**src/rtl/rb_read_ctrl_pkg.sv**
```systemverilog
// rb_read_ctrl_pkg: shared sizes and FSM encoding for the packed-pixel BRAM read controller
package rb_read_ctrl_pkg;
   localparam int PIXEL_WIDTH       = 8;
   localparam int RBS               = 4;
   localparam int BRAM_DEPTH        = 256;
   localparam int RB_READ_DEPTH     = BRAM_DEPTH / RBS;
   localparam int BRAM_R_ADDR_WIDTH = $clog2(RB_READ_DEPTH);
   localparam int BRAM_R_DATA_WIDTH = RBS * PIXEL_WIDTH;

   typedef enum logic [1:0] {
      RBR_IDLE  = 2'd0,
      RBR_RUN   = 2'd1,
      RBR_DRAIN = 2'd2
   } rbr_state_e;
endpackage

```
**src/rtl/rb_read_ctrl_skid.sv**
```systemverilog
// rb_skid_buffer: 2-entry (data, last) FIFO whose occupancy feeds the read-issue credit check
module rb_skid_buffer
   import rb_read_ctrl_pkg::*;
#(
   parameter int DW = BRAM_R_DATA_WIDTH
) (
   input  logic          clk,
   input  logic          rst_n,
   input  logic          in_valid,
   input  logic [DW-1:0] in_data,
   input  logic          in_last,
   output logic          out_valid,
   input  logic          out_ready,
   output logic [DW-1:0] out_data,
   output logic          out_last,
   output logic [1:0]    count
);
   logic [DW:0] e0_q, e0_d, e1_q, e1_d;
   logic [1:0]  cnt_q, cnt_d;
   logic        pop;

   assign pop       = out_valid & out_ready;
   assign out_valid = cnt_q != 2'd0;
   assign out_data  = e0_q[DW-1:0];
   assign out_last  = out_valid & e0_q[DW];
   assign count     = cnt_q;

   // Entry 0 is always the head; a push lands in the first slot free after this cycle's pop.
   always_comb begin
      e0_d  = pop ? e1_q : e0_q;
      e1_d  = e1_q;
      cnt_d = cnt_q - {1'b0, pop};
      if (in_valid) begin
         if (cnt_d == 2'd0) e0_d = {in_last, in_data};
         else e1_d = {in_last, in_data};
         cnt_d = cnt_d + 2'd1;
      end
   end

   always_ff @(posedge clk or negedge rst_n) begin
      if (!rst_n) begin
         e0_q  <= '0;
         e1_q  <= '0;
         cnt_q <= 2'd0;
      end else begin
         e0_q  <= e0_d;
         e1_q  <= e1_d;
         cnt_q <= cnt_d;
      end
   end
endmodule

```
**src/rtl/rb_read_ctrl.sv**
```systemverilog
// rb_read_ctrl: burst reader from BRAM port B into a valid/ready stream with full backpressure.
// Define RB_READ_WRAP_EN to let bursts wrap from the last word back to address 0.
module rb_read_ctrl
   import rb_read_ctrl_pkg::*;
#(
   parameter int AW     = BRAM_R_ADDR_WIDTH,
   parameter int DW     = BRAM_R_DATA_WIDTH,
   parameter int RDEPTH = RB_READ_DEPTH
) (
   input  logic          clk,
   input  logic          rst_n,
   input  logic          start,
   input  logic [AW-1:0] base_addr,
   input  logic [AW:0]   len,
   output logic          busy,
   output logic          done,
   output logic          err,
   output logic          bram_en_b,
   output logic [AW-1:0] bram_addr_b,
   input  logic [DW-1:0] bram_dout_b,
   output logic          m_valid,
   input  logic          m_ready,
   output logic [DW-1:0] m_data,
   output logic          m_last
);
   rbr_state_e    state_q, state_d;
   logic [AW-1:0] addr_q, addr_d, addr_nx;
   logic [AW:0]   issue_q, issue_d, out_q, out_d;
   logic          rd_q, rd_d, rd_last_q, rd_last_d, zdone_q, zdone_d, err_q, err_d;
   logic [1:0]    occ;
   logic          pop, req_bad;

   assign pop = m_valid & m_ready;

`ifdef RB_READ_WRAP_EN
   assign req_bad = len > (AW+1)'(RDEPTH);
   assign addr_nx = (addr_q == AW'(RDEPTH - 1)) ? '0 : addr_q + AW'(1);
`else
   assign req_bad = ((AW+2)'(base_addr) + (AW+2)'(len)) > (AW+2)'(RDEPTH);
   assign addr_nx = addr_q + AW'(1);
`endif

   // Credit counts the head word leaving this cycle as already gone, which is what sustains 1 word/cycle.
   assign bram_en_b   = (state_q == RBR_RUN) && (issue_q != '0) &&
                        ((3'(occ) + 3'(rd_q) - 3'(pop)) < 3'd2);
   assign bram_addr_b = addr_q;
   assign busy        = state_q != RBR_IDLE;
   assign done        = zdone_q | ((state_q == RBR_DRAIN) && (out_q == '0));
   assign err         = err_q;

   always_comb begin
      state_d   = state_q;
      addr_d    = addr_q;
      issue_d   = issue_q;
      out_d     = out_q;
      zdone_d   = 1'b0;
      err_d     = 1'b0;
      rd_d      = bram_en_b;
      rd_last_d = bram_en_b && (issue_q == (AW+1)'(1));
      case (state_q)
         RBR_IDLE: begin
            if (start) begin
               if (len == '0) zdone_d = 1'b1;
               else if (req_bad) err_d = 1'b1;
               else begin
                  state_d = RBR_RUN;
                  addr_d  = base_addr;
                  issue_d = len;
                  out_d   = len;
               end
            end
         end
         RBR_RUN: begin
            if (bram_en_b) begin
               addr_d  = addr_nx;
               issue_d = issue_q - (AW+1)'(1);
               if (issue_q == (AW+1)'(1)) state_d = RBR_DRAIN;
            end
         end
         RBR_DRAIN: if (out_q == '0) state_d = RBR_IDLE;
         default: state_d = RBR_IDLE;
      endcase
      if (pop) out_d = out_q - (AW+1)'(1);
   end

   always_ff @(posedge clk or negedge rst_n) begin
      if (!rst_n) begin
         state_q   <= RBR_IDLE;
         addr_q    <= '0;
         issue_q   <= '0;
         out_q     <= '0;
         rd_q      <= 1'b0;
         rd_last_q <= 1'b0;
         zdone_q   <= 1'b0;
         err_q     <= 1'b0;
      end else begin
         state_q   <= state_d;
         addr_q    <= addr_d;
         issue_q   <= issue_d;
         out_q     <= out_d;
         rd_q      <= rd_d;
         rd_last_q <= rd_last_d;
         zdone_q   <= zdone_d;
         err_q     <= err_d;
      end
   end

   rb_skid_buffer #(.DW(DW)) u_skid (
      .clk       (clk),
      .rst_n     (rst_n),
      .in_valid  (rd_q),
      .in_data   (bram_dout_b),
      .in_last   (rd_last_q),
      .out_valid (m_valid),
      .out_ready (m_ready),
      .out_data  (m_data),
      .out_last  (m_last),
      .count     (occ)
   );
endmodule

```
**config.mk**
```make
export PLATFORM = ihp-sg13g2
export DESIGN_NAME = rb_read_ctrl
export DESIGN_NICKNAME = d
export VERILOG_FILES = /design/src/rtl/rb_read_ctrl_pkg.sv /design/src/rtl/rb_read_ctrl_skid.sv /design/src/rtl/rb_read_ctrl.sv
export SDC_FILE = /design/constraint.sdc
export NUM_CORES = 1
export LEC_CHECK = 0
export BUFFER_PORTS_ARGS = -buffer_cell sg13g2_buf_2
export CAP_MARGIN = 20
export CORE_ASPECT_RATIO = 0.5
export CORE_MARGIN = 25
export CORE_UTILIZATION = 57
export CTS_CLUSTER_DIAMETER = 40
export DETAILED_ROUTE_END_ITERATION = 8
export GPL_TIMING_DRIVEN = 0
export PLACE_DENSITY = 0.83
export SLEW_MARGIN = 10
export SYNTH_ARGS = -nofsm -noshare
export SYNTH_HDL_FRONTEND = slang
export SYNTH_SLANG_ARGS = --single-unit
```
**constraint.sdc**
```tcl
create_clock -name clk -period 1.6 [get_ports clk]
set_input_delay 0.08 -clock clk [delete_from_list [all_inputs] [get_ports clk]]
set_output_delay 0.08 -clock clk [all_outputs]
set_load 0.03 [all_outputs]
```
==> out/metrics.yaml, run 1 <==
run_status:
  outcome: "finished with violations"
  violations: "fanout limit"
route:
  vias_per_cell: 6.283
  vias: 4656
  wire_per_inst_um: 28.53
  postRouteAntennaNets: 0
  remaining_drc_errors: 0
  detail_route.iter0.violations: 333
  routed_wl_um: 21140
  dr.pass1.iters: 4
cts:
  clk_latency_ns: 0.30
  cts_root_buf: "buf_8"
  clkSlewWorstSetupHoldPaths_ns: 0.03
  cts_made_buffers: 17
  cts.htree.levels: 4
  cts_tree: "done"
  clock_path_buffers: 2
  cts_sinks: 94
sta:
  finalCritPeriodShare: 0.9498
  fmax_ghz: 0.6580
  setup_tns_ns: 0
  period_minus_slack_ns: 1.520
  hold-worst-slack_ns: 0.01085
  slew_violations: 0
  hold_viol_final: 0
  drv_fanout: 1
  setup_viol: 0
  worstMarginPinSlew_ns: 0.2724
  timing.slew.headroom: 0.8914
  skew_ns: 0.01480
setup_path:
  path_class: "in2reg"
  r2r_slack_ns: 0.11
  r2r_cells: 9
  end_kind: "flop"
  r2r_start: "u_skid.count[1]"
  r2r-end: "u_skid.e0_q[27]"
  arrival_ns: 1.66
  worstPathMaxFanout: 8
  worstPathRequired_ns: 1.74
  cp-start-kind: "input port"
power:
  sw_frac_of_total: 0.2967
  power_density_mw_per_mm2: 985.5
  power_frac_clock: 0.196
  switchingPower_uw: 3382
  seq_power_share: 0.457
  p_leak_uw: 0.3364
  pwr-share-comb: 0.346
  cell_internal_pwr_uw: 8016
  vdd_drop_max_uv: 16250
  p_total_uw: 11400
grt:
  grt_max_degree: 17
  gr-total-overflow: 0
  grt_first_pass_wirelength_um: 32560
  grt_antenna_before_repair: 0
  grt_usage: 0.08900
  grt_pass1_vias: 4769
layout:
  areaGrowthSynthToFinish_pct: 28.17
  final_common_cell: "a21oi_1"
  instances_no_fill: 741
  design_area_mm2: 0.01157
  final_cell_mix: "a21oi_1 (102), buf_1 (99), buf_2 (96)"
  n_fill_cell: 665
  drive_above_1_share: 0.1768
  fin_nets: 790
  diodes: 0
job:
  max_cap_violations: 0
floorplanning:
  die_x_um: 227.9
  fp.dieH_um: 139.0
  start_util: 0.5860
  placement_rows: 23
  io-pin-count: 93
  nWellTaps: 0
  coreArea_mm2: 0.01540
  design.die.area_mm2: 0.03167
synthesis:
  ys_warn_count: 1
  postSynthCellCount: 552
  synth_seq_area_share: 0.5104
  syn_nets: 601
  netlist_area_mm2: 0.009023
  ys_ff_latch: 94
  yosysUniqueCellTypes: 30
  avgSynthCellArea_um2: 16.35
min_path:
  hold_class: "in2reg"
  worst_hold_path.endpoint: "out_q[0]"
  hp-start: "len[0]"
  holdPathStages: 3
placed_design:
  dpl.cell_count: 680
  dp_hpwl_um: 14880
  routabilityCongestion: 0.5150
  portBuffers: 86
  place_area_mm2: 0.01011
==> logic make-up after synthesis <==
group	count (synthesis)	share of synthesized area
mux	35	0.07078
buf+inv	89	0.08325
compound gates	150	0.1589
simple gates	179	0.1687
xor+xnor	5	0.008044
flops	94	0.5104
==> sequential cells by signal, indices dropped and copies added, names as in the netlist <==
register / flops
zdone_q: 1
err: 1
rd_last_q: 1
bram_addr_b: 6
rd_q: 1
out_q: 7
issue_q: 7
u_skid.e1_q: 33
u_skid.e0_q: 33
state_q: 2
u_skid.count: 2
==> metrics by stage <==
stage | utilization | setup WS [ns]
after floorplan | - | 0.1386
final | 0.7510 | 0.08036
after CTS | 0.7437 | 0.005760
after global placement | 0.6366 | -0.08033
after global routing | 0.7510 | -0.01096
after detailed placement | 0.6564 | -0.3857
==> worst max path at each step <==
stage	startpoint	endpoint	slack, ns
after floorplan	len[0]	out_q[3]	0.14
after global placement	base_addr[1]	out_q[3]	-0.08
after detailed placement	base_addr[1]	out_q[4]	-0.39
after CTS	base_addr[1]	out_q[3]	0.006
after global routing	base_addr[0]	out_q[4]	-0.01
final	base_addr[0]	out_q[3]	0.08
==> critical path: stages <==
cell	delay, ns
buf_4	0.08
nand3_1	0.12
a221oi_1	0.21
buf_1	0.12
a21o_1	0.09
a221oi_1	0.10
a221oi_1	0.23
nand3_1	0.13
buf_4	0.10
buf_8	0.07
buf_8	0.08
and2_2	0.09
a221oi_1	0.15
==> power groups by stage <==
stage	Sequential (µW)	Clock (µW)	Combinational (µW)
6_report	5210	2240	3950
5_1_grt	5290	2350	4310
4_1_cts	5180	2240	3810
3_5_place_dp	5200	0	3700
3_3_place_gp	5160	0	3500
2_1_floorplan	5140	0	2520
==> area by class of cell <==
cell class                      instances  area [µm²]  area share
Timing Repair Buffer                  171        1776      0.1536
Multi-Input combinational cell        369        3680      0.3182
Inverter                               17       92.53    0.008001
Clock inverter                          2       10.89   0.0009413
Buffer                                 71       651.4     0.05632
Sequential cell                        94        4605      0.3982
Clock buffer                           17       749.3     0.06479
==> cell usage after synthesis <==
cell type,instances,area share
mux2_1,33,0.066
inv_1,17,0.010
buf_2,5,0.0050
a22oi_1,2,0.0024
a21oi_1,102,0.10
nand3b_1,3,0.0042
buf_8,5,0.013
and3_1,2,0.0028
xnor2_1,4,0.0064
nand4_1,3,0.0036
and2_1,44,0.044
mux2_2,2,0.0044
nor2b_1,5,0.0050
a21o_1,10,0.014
buf_1,60,0.048
nor2_1,57,0.046
dfrbpq_1,94,0.51
a221oi_1,6,0.0097
nor3_1,9,0.0090
or4_1,1,0.0016
buf_4,1,0.0016
or2_1,5,0.0050
nand2b_1,5,0.0050
xor2_1,1,0.0016
nor4_1,6,0.0072
buf_16,1,0.0050
o21ai_1,30,0.030
nand2_1,25,0.020
or4_2,1,0.0018
nand3_1,13,0.013
==> layer usage <==
layer | routed length, µm | global-route usage | up-vias | share of wire
Metal1 | - | - | 2305 | -
Metal3 | 8742 | 0.1345 | 176 | 0.41
Metal2 | 11360 | 0.2289 | 2175 | 0.54
Metal5 | 0 | 0 | - | 0
Metal4 | 1033 | 0.003189 | 0 | 0.049
==> repair_timing <==
action | in CTS | in global routing
gates cloned | 0 | 0
hold buffers | 34 | 0
pin swaps | 2 | 8
hold endpoints to repair | 62 | 0
setup endpoints to repair | 3 | 42
setup buffers | 3 | 6
resized for setup | 0 | 20
(Power assumes the default switching activity.)
==> run 2: changes to the inputs <==
--- a/config.mk
+++ b/config.mk
@@ -7,13 +7,14 @@
 export LEC_CHECK = 0
 export BUFFER_PORTS_ARGS = -buffer_cell sg13g2_buf_2
 export CAP_MARGIN = 20
-export CORE_ASPECT_RATIO = 0.5
+export CORE_ASPECT_RATIO = 2
 export CORE_MARGIN = 25
 export CORE_UTILIZATION = 57
 export CTS_CLUSTER_DIAMETER = 40
 export DETAILED_ROUTE_END_ITERATION = 8
 export GPL_TIMING_DRIVEN = 0
 export PLACE_DENSITY = 0.83
+export RECOVER_POWER = 25
 export SLEW_MARGIN = 10
 export SYNTH_ARGS = -nofsm -noshare
 export SYNTH_HDL_FRONTEND = slang
==> out/metrics.yaml, run 2 (synthesis gave the netlist of run 1 again) <==
job:
  max_cap_violations: 0  # unchanged
route:
  dr.pass1.iters: 4  # unchanged
  routed_wl_um: 21100  # -0.19%
  detail_route.iter0.violations: 298  # -11%
  vias_per_cell: 6.361  # +1.2%
  vias: 4701  # +0.97%
  wire_per_inst_um: 28.55  # about the same
  postRouteAntennaNets: 0  # unchanged
  remaining_drc_errors: 0  # unchanged
sta:
  setup_viol: 0  # unchanged
  hold_viol_final: 0  # unchanged
  skew_ns: 0.007698  # -0.007098 ns
  fmax_ghz: 0.6755  # +2.6%
  hold-worst-slack_ns: 0.02958  # +0.01873 ns
  drv_fanout: 1  # unchanged
  timing.slew.headroom: 0.8791  # -0.01223
  slew_violations: 0  # unchanged
  rsz0062_at_grt: "no"
  finalCritPeriodShare: 0.9253  # -0.02448
  period_minus_slack_ns: 1.480  # -0.03916 ns
  worstMarginPinSlew_ns: 0.3031  # +0.03066 ns
layout:
  final_cell_mix: "buf_1 (102), a21oi_1 (102), dfrbpq_1 (94)"
  drive_above_1_share: 0.1732  # -0.003581
  utilization: 0.7524  # +0.001332
  diodes: 0  # unchanged
  top_regs: "u_skid.e0_q (33), u_skid.e1_q (33)"
  fin_nets: 788  # -0.25%
  n_fill_cell: 653  # -1.8%
  areaGrowthSynthToFinish_pct: 28.05  # about the same
min_path:
  hp-start: "len[0]"
  hold_class: "in2reg"
  worst_hold_path.endpoint: "zdone_q"
  holdPathStages: 4  # +1
placed_design:
  routabilityCongestion: 0.5360  # +4.1%
  portBuffers: 86  # unchanged
  dp_hpwl_um: 16240  # +9.1%
cts:
  cts_root_buf: "buf_8"
  cts_tree: "done"
  clock_path_buffers: 2  # unchanged
  cts_sinks: 94  # unchanged
  clkSlewWorstSetupHoldPaths_ns: 0.03  # about the same
  clk_latency_ns: 0.29  # about the same
  cts_made_buffers: 17  # unchanged
  cts.htree.levels: 4  # unchanged
run_status:
  violations: "fanout limit"
  outcome: "finished with violations"
grt:
  grt_usage: 0.09062  # +0.001616
  grt_antenna_before_repair: 0  # unchanged
  grt_first_pass_wirelength_um: 32260  # -0.93%
  grt_pass1_vias: 4608  # -3.4%
  gr-total-overflow: 0  # unchanged
  grt_max_degree: 17  # unchanged
floorplanning:
  fp.dieH_um: 227.9  # +64%
  die_x_um: 139.0  # -39%
  coreArea_mm2: 0.01536  # -0.27%
  io-pin-count: 93  # unchanged
  design.die.area_mm2: 0.03167  # unchanged
  placement_rows: 46  # +100%
  start_util: 0.5875  # +0.001592
  nWellTaps: 0  # unchanged
power:
  vdd_drop_max_uv: 8123  # -50%
  p_leak_uw: 0.3350  # -0.42%
  power_density_mw_per_mm2: 981.0  # -0.46%
  p_total_uw: 11330  # -0.56%
setup_path:
  r2r_start: "state_q[0]"
  worstPathMaxFanout: 8  # unchanged
  cp-start-kind: "flop"
  end_kind: "flop"
  r2r-end: "bram_addr_b[2]"
  arrival_ns: 1.65  # about the same
  r2r_cells: 7  # -2
  path_class: "reg2reg"
  worstPathRequired_ns: 1.77  # +0.03 ns
  r2r_slack_ns: 0.12  # about the same
-- run 2: cell count changes in the layout (fill, tap and decap cells not counted) --
| cell | change |
|---|---|
| buf_1 | +3 |
| nand2_1 | -1 |
| nor2_1 | -2 |
| buf_4 | -1 |
| nand2_2 | +1 |
| buf_2 | -5 |
| dlygate4sd3_1 | +1 |
| nor2_2 | +2 |
-- run 2: layout make-up --
| cell class | instances | area (µm²) | area share |
|---|---|---|---|
| Multi-Input combinational cell | 369 | 3690 | 0.3194 |
| Inverter | 17 | 92.53 | 0.008009 |
| Buffer | 70 | 642.3 | 0.05559 |
| Clock buffer | 17 | 749.3 | 0.06486 |
| Sequential cell | 94 | 4605 | 0.3986 |
| Clock inverter | 2 | 10.89 | 0.0009422 |
| Timing Repair Buffer | 170 | 1764 | 0.1526 |
-- run 2: critical path, cell delays in order, from the launching register on --
cell	delay, ns
dfrbpq_1	0.22
nor2b_1	0.13
buf_1	0.17
o21ai_1	0.12
o21ai_1	0.28
and2_1	0.24
buf_8	0.12
a21oi_1	0.06
-- run 2: how the worst max path moves through the flow --
stage	start	to	slack (ns)
floorplan	len[0]	out_q[3]	0.14
global placement	base_addr[1]	bram_addr_b[5]	-0.08
detailed placement	base_addr[1]	out_q[4]	-0.34
CTS	issue_q[2]	bram_addr_b[5]	0.009
global route	out_q[0]	done	0.01
finish	state_q[0]	bram_addr_b[2]	0.12
-- run 2: report_power, final --
| part | total, µW | switching (µW) | internal [µW] |
|---|---|---|---|
| registers | 5200 | 427 | 4770 |
| logic | 3940 | 2220 | 1720 |
| clock network | 2190 | 691 | 1500 |
-- run 2: metal layers --
layer   vias to the layer above  wire (µm)  global-route usage  share of wire
Metal4                        0       1576             0.01083          0.075
Metal3                      200       7932              0.1175           0.38
Metal1                     2318          -                   -              -
Metal2                     2183      11590              0.2517           0.55
Metal5                        -          0                   0              0
-- run 2: stage by stage --
stage | area [µm²] | setup WS [ns] | setup TNS [ns] | instances
finish | 11550 | 0.1195 | 0 | 739
global route | 11550 | 0.01108 | 0 | 739
CTS | 11440 | 0.009450 | 0 | 735
detailed placement | 10110 | -0.3371 | -4.700 | 680
global placement | 9803 | -0.08031 | -0.8523 | 638
floorplan | 9023 | 0.1386 | 0 | 552
-- run 2: repair_timing --
item                                    in CTS  in global routing
setup buffers                                2                  5
pin swaps                                    2                  7
hold buffers                                34                  1
endpoints found under the hold margin       63                  1
endpoints found under the setup margin       7                 23
gates resized for setup                      1                 17
==> run 3: changes to the inputs <==
--- a/config.mk
+++ b/config.mk
@@ -13,9 +13,10 @@
 export CTS_CLUSTER_DIAMETER = 40
 export DETAILED_ROUTE_END_ITERATION = 8
 export GPL_TIMING_DRIVEN = 0
-export PLACE_DENSITY = 0.83
+export PLACE_DENSITY = 0.82
 export RECOVER_POWER = 25
 export SLEW_MARGIN = 10
 export SYNTH_ARGS = -nofsm -noshare
 export SYNTH_HDL_FRONTEND = slang
+export SYNTH_HIERARCHICAL = 1
 export SYNTH_SLANG_ARGS = --single-unit
==> out/metrics.yaml, run 3 <==
run_status:
  outcome: "finished with violations"
  violations: "fanout limit"
synthesis:
  synth.most_common_cell: "mux2_1"
  ys_ff_latch: 94  # unchanged
  syn_nets: 562  # -6.5%
  synth_xor_area_frac: 0.01044  # +0.002393
  yosys.area_share.simple: 0.1260  # -0.04273
  muxShareOfSynthArea: 0.1906  # +0.1199
  synth_compound_area_frac: 0.1084  # -0.05040
  yosysUniqueCellTypes: 35  # +17%
  avgSynthCellArea_um2: 18.98  # +16%
  synth.area.top_cells: "dfrbpq_1 (47%), mux2_1 (18%), a21oi_1 (3.4%), o21ai_1 (3.3%), buf_1 (2.8%)"
  synth_area_leader_cell: "dfrbpq_1"
  netlist_area_mm2: 0.009736  # +7.9%
  synth-main-ff-cell: "dfrbpq_1"
  synth_comb_area_leader: "multiplexers"
  synth_top_area_frac: 0.4730  # -0.03737
  ys_warn_count: 4  # +3
  synth_commonest_cells: "mux2_1 (99), dfrbpq_1 (94), buf_1 (38)"
  synth_seq_area_share: 0.4730  # -0.03737
  postSynthCellCount: 513  # -7.1%
cts:
  cts.htree.levels: 4  # unchanged
  cts_made_buffers: 17  # unchanged
  clock_path_buffers: 2  # unchanged
  clk_latency_ns: 0.30  # about the same
  cts_sinks: 94  # unchanged
  cts_tree: "done"
  clkSlewWorstSetupHoldPaths_ns: 0.03  # about the same
  cts_root_buf: "buf_8"
grt:
  grt_first_pass_wirelength_um: 34290  # +6.3%
  gr-usage-metal3: 0.1253  # +0.007753
  grt_max_degree: 17  # unchanged
  gr-total-overflow: 0  # unchanged
  grt.busiest_layer: "Metal2"
  grt_pass1_vias: 4728  # +2.6%
  grt_antenna_before_repair: 0  # unchanged
  grt_usage: 0.09304  # +0.002415
  use_metal4: 0.004703  # -0.006128
  use_metal2: 0.2571  # +0.005426
layout:
  diodes: 0  # unchanged
  drive_above_1_share: 0.2352  # +0.06201
  final_common_cell: "buf_1"
  final_cell_mix: "buf_1 (102), mux2_1 (99), buf_2 (91), dfrbpq_1 (91), o21ai_1 (35)"
  top_regs: "u_skid/e0_q (33), u_skid/e1_q (33)"
  utilization: 0.7628  # +0.01040
  fin_nets: 763  # -3.2%
  areaGrowthSynthToFinish_pct: 30.32
route:
  wirelength_metal2_um: 12190  # +5.1%
  remaining_drc_errors: 0  # unchanged
  routed_wl_um: 22870  # +8.4%
  postRouteAntennaNets: 0  # unchanged
  wl_metal4_um: 1724  # +9.4%
  detail_route.iter0.violations: 445  # +49%
  dr.pass1.iters: 5  # +1
  vias: 4864  # +3.5%
  vias_per_cell: 6.691  # +5.2%
  metal3_length_um: 8963  # +13%
  wire_per_inst_um: 31.46  # +10%
sta:
  worstMarginPinSlew_ns: 0.3106  # +0.007506 ns
  skew_ns: 0.006657  # -0.001040 ns
  setup_viol: 0  # unchanged
  period_minus_slack_ns: 1.558  # +0.07745 ns
  hold_viol_final: 0  # unchanged
  finalCritPeriodShare: 0.9737  # +0.04841
  slew_violations: 0  # unchanged
  setup_slack_ns: 0.04207  # -0.07745 ns
  setup_tns_ns: 0  # unchanged
  fmax_ghz: 0.6419  # -5.0%
  drv_fanout: 1  # unchanged
  timing.slew.headroom: 0.8761  # -0.002993
  rsz0062_at_grt: "yes"
floorplanning:
  nWellTaps: 0  # unchanged
  start_util: 0.5853  # -0.002251
  die_x_um: 142.4  # +2.5%
  design.die.area_mm2: 0.03344  # +5.6%
  io-pin-count: 93  # unchanged
  coreArea_mm2: 0.01663  # +8.3%
  placement_rows: 48  # +4.3%
  fp.dieH_um: 234.8  # +3.0%
setup_path:
  worstPathMaxFanout: 8  # unchanged
  cp-start-kind: "flop"
  path_class: "reg2reg"
  end_kind: "flop"
  worstPathRequired_ns: 1.74  # -0.03 ns
  arrival_ns: 1.69  # +0.04 ns
power:
  p_leak_uw: 0.3780  # +13%
  power_density_mw_per_mm2: 1012  # +3.2%
  vdd_drop_max_uv: 12210  # +50%
placed_design:
  dp_hpwl_um: 16360  # +0.74%
  dpl_worst_slack_ns: -0.4997  # -0.1627 ns
  portBuffers: 89  # +3.5%
  routabilityCongestion: 0.5442  # +1.5%
min_path:
  hold_class: "in2reg"
job:
  max_cap_violations: 0  # unchanged
==> run 3: stage by stage <==
| stage | power [µW] | area (µm²) | hold slack [ns] | cells |
|---|---|---|---|---|
| 2_1_floorplan | 8511 | 9758 | 0.1770 | 513 |
| 3_3_place_gp | 9447 | 10570 | 0.2812 | 602 |
| 3_5_place_dp | 9738 | 10830 | 0.2814 | 639 |
| 4_1_cts | 12390 | 12400 | 0.001663 | 715 |
| 5_1_grt | 13370 | 12690 | 0.02841 | 727 |
| 6_report | 12840 | 12690 | 0.02743 | 727 |
==> run 3: logic make-up (layout without fill, tap and decap cells) <==
family	after synthesis	count (layout)
xor gates and xnor gates	7	7
and+or+nand+nor	132	132
muxes	102	102
AOI/OAI and AO/OA	102	102
DFF	94	94
buffers and inverters	76	290
==> run 3: repair_timing <==
item	CTS	global route
endpoints found under the hold margin	64	1
hold buffers	32	1
setup buffers	13	12
pin swaps	8	13
endpoints found under the setup margin	23	22
gates resized for setup	16	28
==> run 3: worst max-delay path, cell delays in order (launching register included) <==
cell      delay (ns)
dfrbpq_1        0.20
buf_8           0.10
or2_1           0.11
or2_1           0.12
nand2b_2        0.13
buf_4           0.09
nor2_1          0.06
nand4_1         0.12
and4_2          0.15
and2_1          0.08
buf_4           0.09
a221oi_1        0.17
==> run 3: final cells by class <==
class / count / area [µm²]
inverter: 18 / 97.98
timing repair buffer: 184 / 1981
sequential: 94 / 4610
fill: 620 / 3946
buffer: 56 / 794.7
clock inverter: 2 / 10.89
clock buffer: 30 / 843.7
multi-input combinational: 343 / 4349
==> run 3: path summary, 6_finish.rpt <==
path	slack, ns	cells past startpoint	from	end
min in group asynchronous	0.14	2	rst_n	u_skid/e1_q[20]
setup reg to reg	0.04	11	state_q[1]	out_q[1]
hold reg to reg	0.30	2	bram_addr_b[2]	bram_addr_b[2]
max in group asynchronous	0.59	5	rst_n	u_skid/e1_q[26]
setup / recovery	0.04	11	state_q[1]	out_q[1]
hold / removal	0.03	4	len[2]	zdone_q
==> run 3: report_power, final <==
part	internal, µW	switching, µW
combinational	2910	2330
sequential	4750	508
clock	1590	746
total	9250	3590
==> run 3: routing by layer <==
metal,part of all wire,up-vias
Metal2,0.53,2311
Metal5,0,-
Metal1,-,2296
Metal3,0.39,257
Metal4,0.075,0
